## config.mk

```make
export PLATFORM = asap7
export DESIGN_NAME = multicycle_main_ctrl
export DESIGN_NICKNAME = d
export VERILOG_FILES = /design/src/rtl/mips_ctrl_pkg.sv /design/src/rtl/mem_wait_timer.sv /design/src/rtl/multicycle_main_ctrl.sv
export SDC_FILE = /design/constraint.sdc
export NUM_CORES = 1
export LEC_CHECK = 0
export BUFFER_PORTS_ARGS = -buffer_cell BUFx2_ASAP7_75t_R
export CAP_MARGIN = 10
export CORE_UTILIZATION = 54
export CORNER = TC
export CTS_CLUSTER_SIZE = 25
export DETAILED_ROUTE_END_ITERATION = 6
export PLACE_DENSITY = 0.81
export SLEW_MARGIN = 10
export SYNTH_ARGS = -nofsm -noshare
export SYNTH_HDL_FRONTEND = slang
export SYNTH_HIERARCHICAL = 1
export SYNTH_MINIMUM_KEEP_SIZE = 0
export SYNTH_SLANG_ARGS = --single-unit
```

## constraint.sdc

```tcl
# times in ps, capacitances in fF
create_clock -name clk -period 640 [get_ports clk]
set_input_delay 192 -clock clk [delete_from_list [all_inputs] [get_ports clk]]
set_output_delay 192 -clock clk [all_outputs]
set_load 3 [all_outputs]
```

## src/rtl/mips_ctrl_pkg.sv

```systemverilog
// rtl/mips_ctrl_pkg.sv - shared types and encodings for the multi-cycle MIPS main control
package mips_ctrl_pkg;

    typedef enum logic [3:0] {
        IDLE    = 4'd0,
        FETCH   = 4'd1,
        DECODE  = 4'd2,
        MEMADR  = 4'd3,
        MEMRD   = 4'd4,
        MEMWB   = 4'd5,
        MEMWR   = 4'd6,
        RTYPE   = 4'd7,
        ALUWB   = 4'd8,
        ADDI    = 4'd9,
        ANDI    = 4'd10,
        ALUWB_I = 4'd11,
        BRANCH  = 4'd12,
        JUMP    = 4'd13,
        HALT    = 4'd14
    } state_e;

    localparam logic [5:0] OP_RTYPE = 6'b000000;
    localparam logic [5:0] OP_LW    = 6'b100011;
    localparam logic [5:0] OP_SW    = 6'b101011;
    localparam logic [5:0] OP_BEQ   = 6'b000100;
    localparam logic [5:0] OP_BNE   = 6'b000101;
    localparam logic [5:0] OP_J     = 6'b000010;
    localparam logic [5:0] OP_ADDI  = 6'b001000;
    localparam logic [5:0] OP_ANDI  = 6'b001100;

    localparam logic [1:0] ALUOP_ADD   = 2'b00;
    localparam logic [1:0] ALUOP_SUB   = 2'b01;
    localparam logic [1:0] ALUOP_FUNCT = 2'b10;
    localparam logic [1:0] ALUOP_AND   = 2'b11;

    localparam logic [1:0] SRCB_REG     = 2'b00;
    localparam logic [1:0] SRCB_FOUR    = 2'b01;
    localparam logic [1:0] SRCB_IMM     = 2'b10;
    localparam logic [1:0] SRCB_IMM_SH2 = 2'b11;

    localparam logic [1:0] PCSRC_ALU    = 2'b00;
    localparam logic [1:0] PCSRC_ALUOUT = 2'b01;
    localparam logic [1:0] PCSRC_JUMP   = 2'b10;

    // States that hold a memory request open until mem_ready
    function automatic logic is_mem_state(input state_e s);
        return (s == FETCH) || (s == MEMRD) || (s == MEMWR);
    endfunction

endpackage

```

## src/rtl/mem_wait_timer.sv

```systemverilog
// rtl/mem_wait_timer.sv - counts stalled memory cycles and flags a timeout at LIMIT
module mem_wait_timer #(
    parameter int LIMIT = 15
) (
    input  logic clk,
    input  logic rst_n,
    input  logic clear_i,
    input  logic wait_en_i,
    output logic timeout_o
);

    localparam int CW = $clog2(LIMIT + 1);
    localparam logic [CW-1:0] LIMIT_C = CW'(LIMIT);

    logic [CW-1:0] count_q;
    logic [CW-1:0] count_d;

    assign timeout_o = wait_en_i && (count_q == LIMIT_C);

    always_comb begin
        count_d = count_q;
        if (clear_i) begin
            count_d = '0;
        end else if (wait_en_i && !timeout_o) begin
            count_d = count_q + CW'(1);
        end
    end

    always_ff @(posedge clk or negedge rst_n) begin
        if (!rst_n) begin
            count_q <= '0;
        end else begin
            count_q <= count_d;
        end
    end

endmodule

```

## src/rtl/multicycle_main_ctrl.sv

```systemverilog
// rtl/multicycle_main_ctrl.sv - main control FSM for the multi-cycle MIPS datapath
module multicycle_main_ctrl #(
    parameter int STALL_LIMIT = 15
) (
    input  logic       clk,
    input  logic       rst_n,
    input  logic [5:0] opcode,
    input  logic       zero,
    input  logic       mem_ready,
    output logic       pc_en,
    output logic       i_or_d,
    output logic       mem_read,
    output logic       mem_write,
    output logic       ir_write,
    output logic       mem_to_reg,
    output logic       reg_dst,
    output logic       reg_write,
    output logic       alu_src_a,
    output logic [1:0] alu_src_b,
    output logic [1:0] alu_op,
    output logic [1:0] pc_source,
    output logic       fault,
    output logic [3:0] state_dbg
);
    import mips_ctrl_pkg::*;

    state_e state_q;
    state_e state_d;
    logic   fault_q;
    logic   timeout;

    // Any state change restarts the wait count, so each memory state starts from zero
    mem_wait_timer #(.LIMIT(STALL_LIMIT)) u_timer (
        .clk       (clk),
        .rst_n     (rst_n),
        .clear_i   (state_d != state_q),
        .wait_en_i (is_mem_state(state_q) && !mem_ready),
        .timeout_o (timeout)
    );

    always_comb begin
        state_d = state_q;
        case (state_q)
            IDLE:    state_d = FETCH;
            FETCH:   if (mem_ready) state_d = DECODE; else if (timeout) state_d = HALT;
            DECODE: begin
                case (opcode)
                    OP_LW, OP_SW:   state_d = MEMADR;
                    OP_RTYPE:       state_d = RTYPE;
                    OP_BEQ, OP_BNE: state_d = BRANCH;
                    OP_J:           state_d = JUMP;
                    OP_ADDI:        state_d = ADDI;
                    OP_ANDI:        state_d = ANDI;
                    default:        state_d = HALT;
                endcase
            end
            MEMADR:  state_d = (opcode == OP_SW) ? MEMWR : MEMRD;
            MEMRD:   if (mem_ready) state_d = MEMWB; else if (timeout) state_d = HALT;
            MEMWB:   state_d = FETCH;
            MEMWR:   if (mem_ready) state_d = FETCH; else if (timeout) state_d = HALT;
            RTYPE:   state_d = ALUWB;
            ALUWB:   state_d = FETCH;
            ADDI:    state_d = ALUWB_I;
            ANDI:    state_d = ALUWB_I;
            ALUWB_I: state_d = FETCH;
            BRANCH:  state_d = FETCH;
            JUMP:    state_d = FETCH;
            HALT:    state_d = HALT;
            default: state_d = HALT;
        endcase
    end

    always_ff @(posedge clk or negedge rst_n) begin
        if (!rst_n) begin
            state_q <= IDLE;
            fault_q <= 1'b0;
        end else begin
            state_q <= state_d;
            if (state_d == HALT) fault_q <= 1'b1;
        end
    end

    assign fault     = fault_q;
    assign state_dbg = state_q;

    // Moore decode; only the FETCH loads and the branch PC enable look at live inputs
    always_comb begin
        pc_en      = 1'b0;
        i_or_d     = 1'b0;
        mem_read   = 1'b0;
        mem_write  = 1'b0;
        ir_write   = 1'b0;
        mem_to_reg = 1'b0;
        reg_dst    = 1'b0;
        reg_write  = 1'b0;
        alu_src_a  = 1'b0;
        alu_src_b  = SRCB_REG;
        alu_op     = ALUOP_ADD;
        pc_source  = PCSRC_ALU;
        case (state_q)
            FETCH: begin
                mem_read  = 1'b1;
                alu_src_b = SRCB_FOUR;
                ir_write  = mem_ready;
                pc_en     = mem_ready;
            end
            DECODE:  alu_src_b = SRCB_IMM_SH2;
            MEMADR: begin
                alu_src_a = 1'b1;
                alu_src_b = SRCB_IMM;
            end
            MEMRD: begin
                mem_read = 1'b1;
                i_or_d   = 1'b1;
            end
            MEMWB: begin
                reg_write  = 1'b1;
                mem_to_reg = 1'b1;
            end
            MEMWR: begin
                mem_write = 1'b1;
                i_or_d    = 1'b1;
            end
            RTYPE: begin
                alu_src_a = 1'b1;
                alu_op    = ALUOP_FUNCT;
            end
            ALUWB: begin
                reg_dst   = 1'b1;
                reg_write = 1'b1;
            end
            ADDI: begin
                alu_src_a = 1'b1;
                alu_src_b = SRCB_IMM;
            end
            ANDI: begin
                alu_src_a = 1'b1;
                alu_src_b = SRCB_IMM;
                alu_op    = ALUOP_AND;
            end
            ALUWB_I: reg_write = 1'b1;
            BRANCH: begin
                alu_src_a = 1'b1;
                alu_op    = ALUOP_SUB;
                pc_source = PCSRC_ALUOUT;
                pc_en     = opcode[0] ? ~zero : zero;
            end
            JUMP: begin
                pc_source = PCSRC_JUMP;
                pc_en     = 1'b1;
            end
            default: ;
        endcase
    end

endmodule

```

==> results list, run 1 <==
- After detailed routing, the M4 layer carries 26 um of wire.
* Worst Path Arrival: 573 ps
- Primary flip-flop cell chosen by synthesis mapping: DFFASRHQNx1
- MaxCap Viol Count: 0
* Fraction of registers with async set or reset after synthesis: 1.000
* Worst Reg2Reg Path Length in Cells: 14
- Post-synthesis sequential area ratio: 0.2133
- Final number of setup-violating endpoints: 0
- Average cell area after synthesis: 0.1176 sq um
- For this run, global-route usage on M3 was measured as 0.1338.
* Total routing resource utilization after global routing: 0.06768
- Buffer depth of the longest clock path: 2
* Amount of wire on M3 after detailed routing: 153 um
* Number of ports placed on the die boundary: 30
- Cell types with the highest counts after synthesis: 15 x AND3x1, 15 x AO21x1, 10 x INVx1
- Number of I/O port buffers: 29
* GRT overflow: 0
- Fmax: 1.812 GHz
- Clock sink count: 9
- Pre-antenna DRT Iters: 4
* Max Slew Vio Count: 0
- After global routing, the most crowded layer is M2.
* Setup repair after global routing missed its margin: false
- In the final timing run, aggregate negative setup slack is 0 ps.
* Synthesis warning total: 33
- Via/cell ratio: 6.373
* Wirelength, routed: 300 um
- Register bit count reported by yosys: 9
- Routed length per instance: 1.471 um
- GR M4 Demand/Resource: 0.01159
- The worst pin sits at a relative slew slack of 0.7366.
- Gpl congestion: 0.4772
* Remaining antenna violation count: 0
- TritonCTS clock tree: built
- Measured along the y axis, the die boundary spans 7.442 um.
- 0 antenna diodes ended up in the layout.
- Relative to the synthesized area, the layout overhead comes to 15.23%.
- In this run the standard cell core region covers 27.70 sq um.
- STA classifies the critical path startpoint as a primary input.
- For this design, the slowest cell found on the critical path is OR4x2.
- Origin of the worst setup path: mem_ready
* Result of the run: complete, no violations
- Fraction of the cycle the final worst path needs: 0.8624
- The critical path is of the in -> reg type.
* Data required time at the worst endpoint: 661 ps
* Die span in x: 7.442 um
- The clock arrives with 2.328 ps of skew.
- Register-to-register path setup slack: 128 ps
- In this run the power density over the cells is 9152 mW/mm^2.
- Start of the worst register-to-register path: state_dbg[0]
- Walking the worst path, the cells encountered are BUFx2 > INVx1 > OA211x2 > INVx2 > OR3x1 > NOR2x1 > OA21x2 > OR3x1 > NAND2x1 > OR4x2 > AO21x1 > OR4x2 > INVx1 > OA211x2.
- Worst Setup EP: u_timer/count_q[1]
- After detailed routing, the wire length on M2 is 107 um.
- After the last flow step, the layout net total stands at 177.
* Initial cell density of the core: 0.5774
* HPWL after DPL: 244.5 um
- DRT iter0 DRCs: 11
- Post-CTS Hold Fix Bufs: 0
- The routed layout has 1300 vias.
- For the worst-skew pair, the clock arrives at the later sink with an insertion delay of 39 ps.
- Of the cells placed in the final design, the portion with a size suffix greater than 1 is 0.4157.
* Synth area leaders: DFFASRHQNx1 21%, AND3x1 8.2%, AO21x1 8.2%, BUFx6f 5.5%, OR3x1 4.4%
- Area fraction of the dominant cell type after synthesis: 0.2133
- The floorplan step defined a die boundary enclosing 55.38 sq um.
- First-pass GRT wire length: 519 um
* Setup WS pre-CTS: 49.73 ps
- Highest ir drop seen on vdd: 4509 uV
- Minimum clock period after layout: 551.9 ps
- Maximum fanout encountered on the critical timing path: 7
- In this run, post-CTS repair resized a total of 0 instances.
* CTS root buffer: BUFx2
- Largest stage delay, worst path: 53 ps
- Library cell with the largest summed area after synthesis: DFFASRHQNx1
- The final-report hold violation count is 0.
- Static leakage power: 14.24 nW
* Transition time at the pin with the least slew margin: 84.27 ps
* Mapped Cells: 136
- Maximum number of pins on one net before global-route repair: 18
- Setup fix buffers added after clock tree synthesis: 0
* Number of unique standard cell types used by synthesis: 39
- Clock-pin slew was measured on the worst setup and hold paths at 17 ps.
- FP Rows: 19
- The via count of the first global-routing pass is 1204.
- CTS built an H-tree with a depth of 1.
- R2r endpoint: u_timer/count_q[1]
- Post-route DRC: 0
* Fraction of M2 tracks used by global routing: 0.1584
* Number of clock buffers inserted by TritonCTS: 3
- Summing every instance area after synthesis gives 15.99 sq um.
- Number of filler instances in the final layout: 155
- The tightest min-delay check is of the reg -> reg type.
- Endpoint class of the critical path: flip-flop
- Setup slack of the critical path after layout: 88.06 ps
[critical path, delay by kind of cell]
family,cells,cell delay (ps)
buffers and inverters,4,66
AOI/OAI and AO/OA,4,116
and+or+nand+nor,6,196
[how the worst min path moves through the flow]
stage | end | slack [ps] | depth (start not counted) | start
6_report | u_timer/count_q[3] | 64 | 1 | u_timer/count_q[3]
5_1_grt | u_timer/count_q[3] | 67 | 1 | u_timer/count_q[3]
4_1_cts | u_timer/count_q[3] | 65 | 1 | u_timer/count_q[3]
3_5_place_dp | u_timer/count_q[3] | 64 | 1 | u_timer/count_q[3]
3_3_place_gp | u_timer/count_q[3] | 64 | 1 | u_timer/count_q[3]
2_1_floorplan | u_timer/count_q[3] | 58 | 1 | u_timer/count_q[3]
[cells by family (layout without fill, tap and decap cells)]
logic type / Yosys count / count (layout) / share of synthesized area
xor+xnor: 5 / 5 / 0.05105
flops: 9 / 9 / 0.2133
compound gates: 34 / 34 / 0.2361
buf+inv: 29 / 52 / 0.1577
other cells: 2 / 9 / 0.005469
simple gates: 57 / 57 / 0.3364
[power breakdown]
| group | internal, mW | switching [mW] | total (mW) |
|---|---|---|---|
| combinational | 0.0594 | 0.0717 | 0.131 |
| clock | 0.00631 | 0.00571 | 0.0120 |
| sequential | 0.0196 | 0.00603 | 0.0256 |
| total | 0.0852 | 0.0834 | 0.169 |
[placed cells by master (no fill, tap or decap), types with 2 or more instances in the layout]
cell type / n
XNOR2x2: 2
INVx2: 3
NAND2x1: 3
BUFx2: 33
AND5x1: 2
AOI21x1: 2
AND4x1: 2
OR3x1: 8
OR4x1: 4
AO21x1: 15
AND2x2: 6
OR2x2: 4
AOI211x1: 3
INVx1: 10
NOR2x1: 7
XOR2x2: 2
DFFASRHQNx1: 9
OA21x2: 4
TIEHIx1: 9
OA211x2: 4
BUFx3: 4
AND3x1: 15
OR4x2: 2
[cell type report]
| type | instances | area [sq um] | share of cell area |
|---|---|---|---|
| Clock buffer | 4 | 0.2916 | 0.01582 |
| Inverter | 15 | 0.7873 | 0.04272 |
| Multi-Input combinational cell | 96 | 9.973 | 0.5411 |
| Sequential cell | 9 | 3.412 | 0.1851 |
| Tap cell | 38 | 1.108 | 0.06013 |
| Tie cell | 9 | 0.3937 | 0.02136 |
| Timing Repair Buffer | 33 | 2.464 | 0.1337 |
[per-layer routing]
layer  share of wire  vias up
M7                 0        -
M3              0.51       93
M6                 0        0
M1                 -      527
M5             0.043        0
M4             0.087       19
M2              0.36      661
[registers in the layout, summed over array words and instances (netlist names)]
signal / count
fault: 1
state_dbg: 4
u_timer/count_q: 4
[through the flow]
step | power, mW | cells | utilization | hold slack, ps | instance area, sq um
after floorplan | 0.1496 | 143 | - | 58.03 | 16.30
final | 0.1687 | 204 | 0.6653 | 63.91 | 18.43
after global placement | 0.1560 | 200 | 0.6547 | 63.99 | 18.14
after detailed placement | 0.1572 | 200 | 0.6547 | 64.43 | 18.14
after global routing | 0.1752 | 204 | 0.6653 | 66.72 | 18.43
after CTS | 0.1691 | 204 | 0.6653 | 64.82 | 18.43
Power figures use the tool's default switching activity.
==> inputs of run 2 (changes only) <==
--- a/config.mk
+++ b/config.mk
@@ -5,13 +5,13 @@
 export SDC_FILE = /design/constraint.sdc
 export NUM_CORES = 1
 export LEC_CHECK = 0
-export BUFFER_PORTS_ARGS = -buffer_cell BUFx2_ASAP7_75t_R
 export CAP_MARGIN = 10
-export CORE_UTILIZATION = 54
+export CORE_UTILIZATION = 62
 export CORNER = TC
 export CTS_CLUSTER_SIZE = 25
 export DETAILED_ROUTE_END_ITERATION = 6
-export PLACE_DENSITY = 0.81
+export DONT_BUFFER_PORTS = 1
+export PLACE_DENSITY = 0.8
 export SLEW_MARGIN = 10
 export SYNTH_ARGS = -nofsm -noshare
 export SYNTH_HDL_FRONTEND = slang
==> constraint.sdc (replaced) <==
# times in ps, capacitances in fF
create_clock -name clk -period 626 [get_ports clk]
set_input_delay 187.8 -clock clk [delete_from_list [all_inputs] [get_ports clk]]
set_output_delay 187.8 -clock clk [all_outputs]
set_load 3 [all_outputs]
==> run 2 against run 1 <==
Compared with the run above: register-to-register slack got worse by 5 ps; first-iteration DRC count rose to 3.5 times the previous value; worst setup slack better by 21 ps; critical path type unchanged; critical endpoint unchanged; highest routed layer unchanged.
==> results list, run 2 (same netlist as run 1, synthesis figures left out) <==
* Result of the run: complete, no violations (unchanged)
- The M3 track utilization from global routing came to 0.1520 (was 0.1338).
- Setup fix buffers added after clock tree synthesis: 0 (unchanged)
- The detailed-route vias per instance was 7.220 (was 6.373).
- Layout Cells excl Fill: 173 (was 204)
- The final-report hold violation count came to 0 (unchanged).
- The number of cell rows came to 18 (was 19).
- The final layout net count came to 148 (was 177).
* Combinational share of power: 0.765 (was 0.777)
- The number of iterations in the first detailed-routing pass came to 3 (was 4).
- The number of gates resized after cts came to 0 (unchanged).
- Final number of setup-violating endpoints: 0 (unchanged)
- The slew of the pin with the lowest slew margin came to 70.98 ps (was 84.27 ps).
- The clock buffer count from CTS is 3 (unchanged).
* GRT overflow: 0 (unchanged)
- The placeable core region came to 24.41 sq um (was 27.70 sq um).
* Setup repair after global routing missed its margin: false (unchanged)
- The hold buffer count at CTS was 0 (unchanged).
- MaxCap Viol Count: 0 (unchanged)
- The detailed placer's ending HPWL was 234 um (was 244.5 um).
- The residual DRC count came to 0 (unchanged).
- The H-tree depth reported by CTS is 1 (unchanged).
- Setup TNS: 0 ps (unchanged)
- CTS root buffer: BUFx2 (unchanged)
* Die Area: 50.11 sq um (was 55.38 sq um)
- The cell count after placement was 169 (was 200).
* Global-route layer with the greatest usage: M2 (unchanged)
* Minimum clock period after layout: 516.8 ps
- The chip width is 7.079 um (was 7.442 um).
* Initial cell density of the core: 0.6553 (was 0.5774)
- The count of fill cells added during filler insertion is 154 (was 155).
- Sequential cell area: 3.412 sq um (unchanged)
* Critical path launch point type: primary input (unchanged)
* Total routing resource utilization after global routing: 0.07549 (was 0.06768)
- The internal power consumption came to 0.07518 mW (was 0.08523 mW).
* Max Slew Vio Count: 0 (unchanged)
- Fraction of the cycle the final worst path needs: 0.8256
- The number of routed nets with antenna violations was 0 (unchanged).
- Most used cells in the layout excluding fill and tap cells: 15 x AND3x1, 15 x AO21x1, 10 x INVx1 (was 33 x BUFx2, 15 x AND3x1, 15 x AO21x1)
* Part of the total power dissipated in sequential elements: 0.156 (was 0.152)
- Share of post-route cells with drive strength above 1: 0.2920 (was 0.4157)
* Maximum fanout encountered on the critical timing path: 7 (unchanged)
- GR M4 Demand/Resource: 0.01920 (was 0.01159)
- Relative slew slack: 0.7782 (was 0.7366)
- The buffer levels on the longest clock path came to 2 (unchanged).
* Maximum number of pins on one net before global-route repair: 19 (was 18)
- The number of DRC violations after detailed-routing iteration 0 was 39 (was 11).
- Routed length per instance: 1.740 um (was 1.471 um)
- The proportion of total power due to net switching was 0.5204 (was 0.4946).
- The endpoint arrival time on the critical path is 537 ps (was 573 ps).
* Number of vias after detailed routing: 1249 (was 1300)
- The static leakage power came to 11.60 nW (was 14.24 nW).
* WS Path Type: in -> reg (unchanged)
- The M2 layer usage reported by global route was 0.1587 (was 0.1584).
* Multi-input logic area: 9.973 sq um (unchanged)
* Number of antenna diodes: 0 (unchanged)
* Clock sink count: 9 (unchanged)
- Area Overhead vs Synth: 1.642% (was 15.23%)
- The power per cell area was 9643 mW/mm^2 (was 9152 mW/mm^2).
- The required time of the worst setup path came to 646 ps (was 661 ps).
- The power dissipated by switching net loads was 0.08157 mW (was 0.08341 mW).
- Highest ir drop seen on vdd: 4581 uV (was 4509 uV)
- Worst Skew: 3.328 ps (was 2.328 ps)
* Insertion delay of the later-clocked pin in the worst-skew pair: 39 ps (about the same)
* Tightest Hold Check Type: reg -> reg (unchanged)
- The top-level port count is 30 (unchanged).
* Vias in the first global route: 1175 (was 1204)
- The kind of end point of the critical path is a flip-flop (unchanged).
- The share of power burned in the clock network is 0.079 (was 0.071).
- Derived from the worst setup path, the maximum achievable clock frequency is 1.935 GHz.
* TritonCTS clock tree: built (unchanged)
- Gpl congestion: 0.5095 (was 0.4772)
- The post-CTS clock slew at the launch and capture registers of the worst setup and hold paths is 17 ps (about the same).
* First-pass GRT wire length: 500 um (was 519 um)
* Wirelength, routed: 301 um (was 300 um)
- Number of I/O port buffers: 0 (was 29)
- DIE HEIGHT: 7.079 um (was 7.442 um)
## run 2: cell types whose count changed in the layout (fill, tap and decap cells not counted), sizes merged
cell	before	now
BUF	37	8
## run 2: worst paths after layout
path / slack (ps) / startpoint / cells after the start / to
max: 109 / mem_ready / 13 / u_timer/count_q[1]
min: 62 / u_timer/count_q[3] / 1 / u_timer/count_q[3]
max reg2reg: 123 / state_dbg[2] / 14 / u_timer/count_q[1]
min reg2reg: 62 / u_timer/count_q[3] / 1 / u_timer/count_q[3]
max in group asynchronous: 489 / rst_n / 0 / u_timer/count_q[1]
min in group asynchronous: 122 / rst_n / 0 / state_dbg[2]
## run 2: through the flow
stage	power [mW]	worst slack [ps]	utilization	hold WS, ps	instance area (sq um)
finish	0.1568	109.2	0.6661	61.83	16.26
global route	0.1628	100.9	0.6661	62.98	16.26
global placement	0.1429	75.83	0.6541	62.68	15.97
CTS	0.1565	110.5	0.6661	62.00	16.26
floorplan	0.1530	81.83	-	58.03	16.30
detailed placement	0.1442	69.85	0.6541	62.06	15.97
## run 2: cell type report
type	count	share of cell area
multi-input combinational	96	0.6135
clock buffer	4	0.01794
tap	36	0.06457
sequential	9	0.2099
timing repair buffer	4	0.02152
tie	9	0.02422
inverter	15	0.04843
## run 2: routing by layer
layer	vias to the layer above	routed length, um
M1	468	-
M2	669	99
M3	91	149
M4	21	33
M5	0	18
M6	0	0
M7	-	0
## run 2: critical path, cell delays in order
cell and delay [ps]:
INVx1 9, OA211x2 38, INVx2 13, OR3x1 39, NOR2x1 28, OA21x2 30
OR3x1 17, NAND2x1 12, OR4x2 47, AO21x1 22, OR4x2 53, INVx1 12
OA211x2 26
## run 2: power groups by stage
stage	clock, mW	sequential (mW)	combinational (mW)
floorplan	0	0.0229	0.130
global placement	0	0.0248	0.118
detailed placement	0	0.0249	0.119
CTS	0.0123	0.0247	0.120
global route	0.0132	0.0249	0.125
finish	0.0124	0.0245	0.120
==> inputs of run 3 (changes only) <==
--- a/config.mk
+++ b/config.mk
@@ -5,13 +5,14 @@
 export SDC_FILE = /design/constraint.sdc
 export NUM_CORES = 1
 export LEC_CHECK = 0
+export ABC_AREA = 1
 export CAP_MARGIN = 10
-export CORE_UTILIZATION = 62
+export CORE_UTILIZATION = 57
 export CORNER = TC
 export CTS_CLUSTER_SIZE = 25
 export DETAILED_ROUTE_END_ITERATION = 6
 export DONT_BUFFER_PORTS = 1
-export PLACE_DENSITY = 0.8
+export PLACE_DENSITY = 0.78
 export SLEW_MARGIN = 10
 export SYNTH_ARGS = -nofsm -noshare
 export SYNTH_HDL_FRONTEND = slang
==> constraint.sdc (replaced) <==
# times in ps, capacitances in fF
create_clock -name clk -period 420 [get_ports clk]
set_input_delay 126 -clock clk [delete_from_list [all_inputs] [get_ports clk]]
set_output_delay 126 -clock clk [all_outputs]
set_load 3 [all_outputs]
==> run 3 against run 2 <==
Compared with the run above: via count is 15% higher; sequential cell count stayed put; non-clock buffer count is 8 higher; highest routed layer unchanged; sequential power is 30% lower; global-route usage is 0.19 points higher; critical path depth is 9 lower; routed wire length is 28% higher; clock power is 44% higher.
==> results list, run 3 <==
* TritonCTS clock tree: built (unchanged)
- The max-slew violation count came to 0 (unchanged).
- Post-route DRC: 0 (unchanged)
* Fraction of the cycle the final worst path needs: 0.9668
* Via/cell ratio: 6.119 (was 7.220)
- The worst-case clock skew came to 2.273 ps (was 3.328 ps).
- MaxCap Viol Count: 0 (unchanged)
- Total routing resource utilization after global routing: 0.07743 (was 0.07549)
- Relative slew slack: 0.7974 (was 0.7782)
- Endpoint class of the critical path: output pin (was flip-flop)
- Cell Int Power: 0.02831 mW (was 0.07518 mW)
- Setup WS pre-CTS: -2.757 ps (was 69.85 ps)
* Minimum clock period after layout: 406.1 ps
- Cell types with the highest counts after synthesis: 29 x NOR2x1, 21 x NAND2x1, 14 x INVx1 (was 15 x AND3x1, 15 x AO21x1, 10 x INVx1)
- Average cell area after synthesis: 0.1272 sq um (was 0.1176 sq um)
- Number of filler instances in the final layout: 196 (was 154)
* Initial cell density of the core: 0.5981 (was 0.6553)
- Clock sink count: 9 (unchanged)
* Pre-antenna DRT Iters: 2 (was 3)
- The chip width was 8.194 um (was 7.079 um).
- GRT overflow: 0 (unchanged)
* Die Area: 67.14 sq um (was 50.11 sq um)
- The share of power burned in the clock network was 0.447 (was 0.079).
* Number of vias after detailed routing: 1438 (was 1249)
- The clock buffer count from CTS is 3 (unchanged).
* Vias in the first global route: 1431 (was 1175)
* Highest ir drop seen on vdd: 958.8 uV (was 4581 uV)
- Part of the total power dissipated in sequential elements: 0.428 (was 0.156)
- CTS root buffer: BUFx2 (unchanged)
* Fmax: 2.463 GHz
- Tightest Hold Check Type: in -> async (was reg -> reg)
- Synthesis warning total: 33 (unchanged)
- Share of post-route cells with drive strength above 1: 0.3403 (was 0.2920)
- Result of the run: complete, no violations (unchanged).
- The setup violation total in the final timing report is 0 (unchanged).
- Area fraction of the dominant cell type after synthesis: 0.1560 (was 0.2133)
* Worst Path Arrival: 280 ps (was 537 ps)
- The number of cell rows is 22 (was 18).
- The proportion of total power due to net switching is 0.2939 (was 0.5204).
- Post-synthesis sequential area ratio: 0.1560 (was 0.2133)
* Wire length on M4: 35 um (was 33 um)
- The hold buffer count at CTS was 0 (unchanged).
- Placeable core region: 36.57 sq um (was 24.41 sq um)
* Maximum fanout encountered on the critical timing path: 7 (unchanged)
- Detailed-routing wirelength on M2: 130 um (was 99 um)
* Multi-input logic area: 16.10 sq um (was 9.973 sq um)
* Primary flip-flop cell chosen by synthesis mapping: DFFASRHQNx1 (unchanged)
- Setup slack of the critical path after layout: 13.92 ps (was 109.2 ps)
- Setup repair after global routing missed its margin: false (unchanged)
- The final layout net count is 202 (was 148).
- Overall power consumption: 0.04013 mW (was 0.1568 mW)
- Library cell with the largest summed area after synthesis: DFFASRHQNx1 (unchanged)
- Insertion delay of the later-clocked pin in the worst-skew pair: 38 ps (was 39 ps)
- The relative area change from synthesis to final layout was 10.73% (was 1.642%).
- The library cell used most frequently in the layout, excluding fill and tap cells, is NOR2x1.
- The average wire per standard cell was 1.634 um (was 1.740 um).
* Maximum number of pins on one net before global-route repair: 10 (was 19)
- Number of I/O port buffers: 0 (unchanged)
- The slew of the pin with the lowest slew margin is 64.84 ps (was 70.98 ps).
- The post-CTS clock slew at the launch and capture registers of the worst setup and hold paths was 17 ps (about the same).
* DIE HEIGHT: 8.194 um (was 7.079 um)
- Most used cells in the layout excluding fill and tap cells: 28 x NOR2x1, 21 x NAND2x1, 13 x NOR2x2, 13 x NAND3x1, 12 x INVx1 (was 15 x AND3x1, 15 x AO21x1, 10 x INVx1).
* Register bit count reported by yosys: 9 (unchanged)
- Post-Synthesis Cell Area: 21.87 sq um (was 15.99 sq um)
- The buffer levels on the longest clock path was 2 (unchanged).
- Remaining antenna violation count: 0 (unchanged)
- H-tree depth: 1 (unchanged)
- The required time of the worst setup path came to 294 ps (was 646 ps).
* Number of unique standard cell types used by synthesis: 30 (was 39)
- The share of synthesized registers carrying an async set or reset was 1.000 (unchanged).
* Hold Violations, Final: 0 (unchanged)
- The top-level port count came to 30 (unchanged).
- Library cell with the highest instance count after synthesis: NOR2x1
* Synth area leaders: DFFASRHQNx1 16%, NOR2x1 12%, NAND3x1 9.5%, NAND2x1 8.4%, NOR2x2 8.0% (was DFFASRHQNx1 21%, AND3x1 8.2%, AO21x1 8.2%, BUFx6f 5.5%, OR3x1 4.4%)
- The sequential cell area came to 3.412 sq um (unchanged).
* First-pass GRT wire length: 670 um (was 500 um)
- The class of the most critical setup path is reg -> out (was in -> reg).
- Static leakage power: 24.12 nW (was 11.60 nW)
- Amount of wire on M3 after detailed routing: 206 um (was 149 um)
- Cell area power density: 1657 mW/mm^2 (was 9643 mW/mm^2)
* CTS resizes: 0 (unchanged)
* Mapped Cells: 172 (was 136)
- The sum of routed wire length over all layers came to 384 um (was 301 um).
- The detailed placer's ending HPWL came to 350.1 um (was 234 um).
- Number of antenna diodes: 0 (unchanged)
* Combinational share of power: 0.125 (was 0.765)
- The routability-driven placement congestion ratio is 0.5017 (was 0.5095).
* DRT iter0 DRCs: 11 (was 39)
- Psw: 0.01179 mW (was 0.08157 mW)
- The startpoint kind of the worst setup timing path is a flip-flop (was primary input).
-- run 3: cell type report --
| cell class | instances | share of cell area |
|---|---|---|
| repair buffers | 12 | 0.04816 |
| clock buffers | 4 | 0.01204 |
| flip-flops and latches | 9 | 0.1409 |
| multi-input cells | 135 | 0.6647 |
| well taps | 44 | 0.05298 |
| inverters | 22 | 0.06502 |
| tie cells | 9 | 0.01626 |
-- run 3: logic make-up (layout without fill, tap and decap cells) --
group,Yosys count,in the layout,share of synthesized area
simple gates,107,107,0.5760
buf+inv,26,38,0.1127
other cells,2,9,0.004000
xor+xnor,4,4,0.03133
flops,9,9,0.1560
compound gates,24,24,0.1200
-- run 3: final timing paths --
path / start / slack [ps] / to / cells past startpoint
max in group asynchronous: rst_n / 344 / u_timer/count_q[1] / 0
min: rst_n / 62 / state_dbg[3] / 0
min reg2reg: u_timer/count_q[3] / 66 / u_timer/count_q[3] / 1
max: state_dbg[0] / 14 / alu_src_a / 4
min in group clk: u_timer/count_q[3] / 66 / u_timer/count_q[3] / 1
max reg2reg: state_dbg[3] / 19 / u_timer/count_q[2] / 18
-- run 3: power by group through the flow --
stage / sequential, mW / clock, mW / combinational (mW)
2_1_floorplan: 0.0176 / 0 / 0.00457
3_3_place_gp: 0.0176 / 0 / 0.00481
3_5_place_dp: 0.0176 / 0 / 0.00494
4_1_cts: 0.0172 / 0.0182 / 0.00495
5_1_grt: 0.0171 / 0.0192 / 0.00523
6_report: 0.0172 / 0.0179 / 0.00501
-- run 3: stage by stage --
step / instance area [sq um] / TNS, ps / cells / hold WS [ps] / util
floorplan: 22.53 / -4.870 / 179 / 61.67 / -
global placement: 23.69 / 0 / 229 / 65.56 / 0.6479
detailed placement: 23.69 / -5.037 / 229 / 65.67 / 0.6479
CTS: 24.07 / 0 / 234 / 61.00 / 0.6583
global route: 24.22 / 0 / 235 / 58.78 / 0.6623
finish: 24.22 / 0 / 235 / 61.72 / 0.6623
-- run 3: routing by layer --
metal / GRT usage / part of all wire / up-vias
M1: - / - / 563
M2: 0.1587 / 0.34 / 788
M3: 0.1668 / 0.54 / 73
M4: 0.03194 / 0.091 / 14
M5: 0.01804 / 0.031 / 0
M6: 0 / 0 / 0
M7: 0 / 0 / -
-- run 3: critical path, stage by stage, from the launching register on --
cell,delay [ps]
DFFASRHQNx1,81
BUFx3,42
XNOR2x1,36
NOR2x2,29
OR4x1,50
-- run 3: repair_timing --
action,CTS,global route
endpoints found under the setup margin,1,3
endpoints found under the hold margin,0,0
setup buffers,1,1
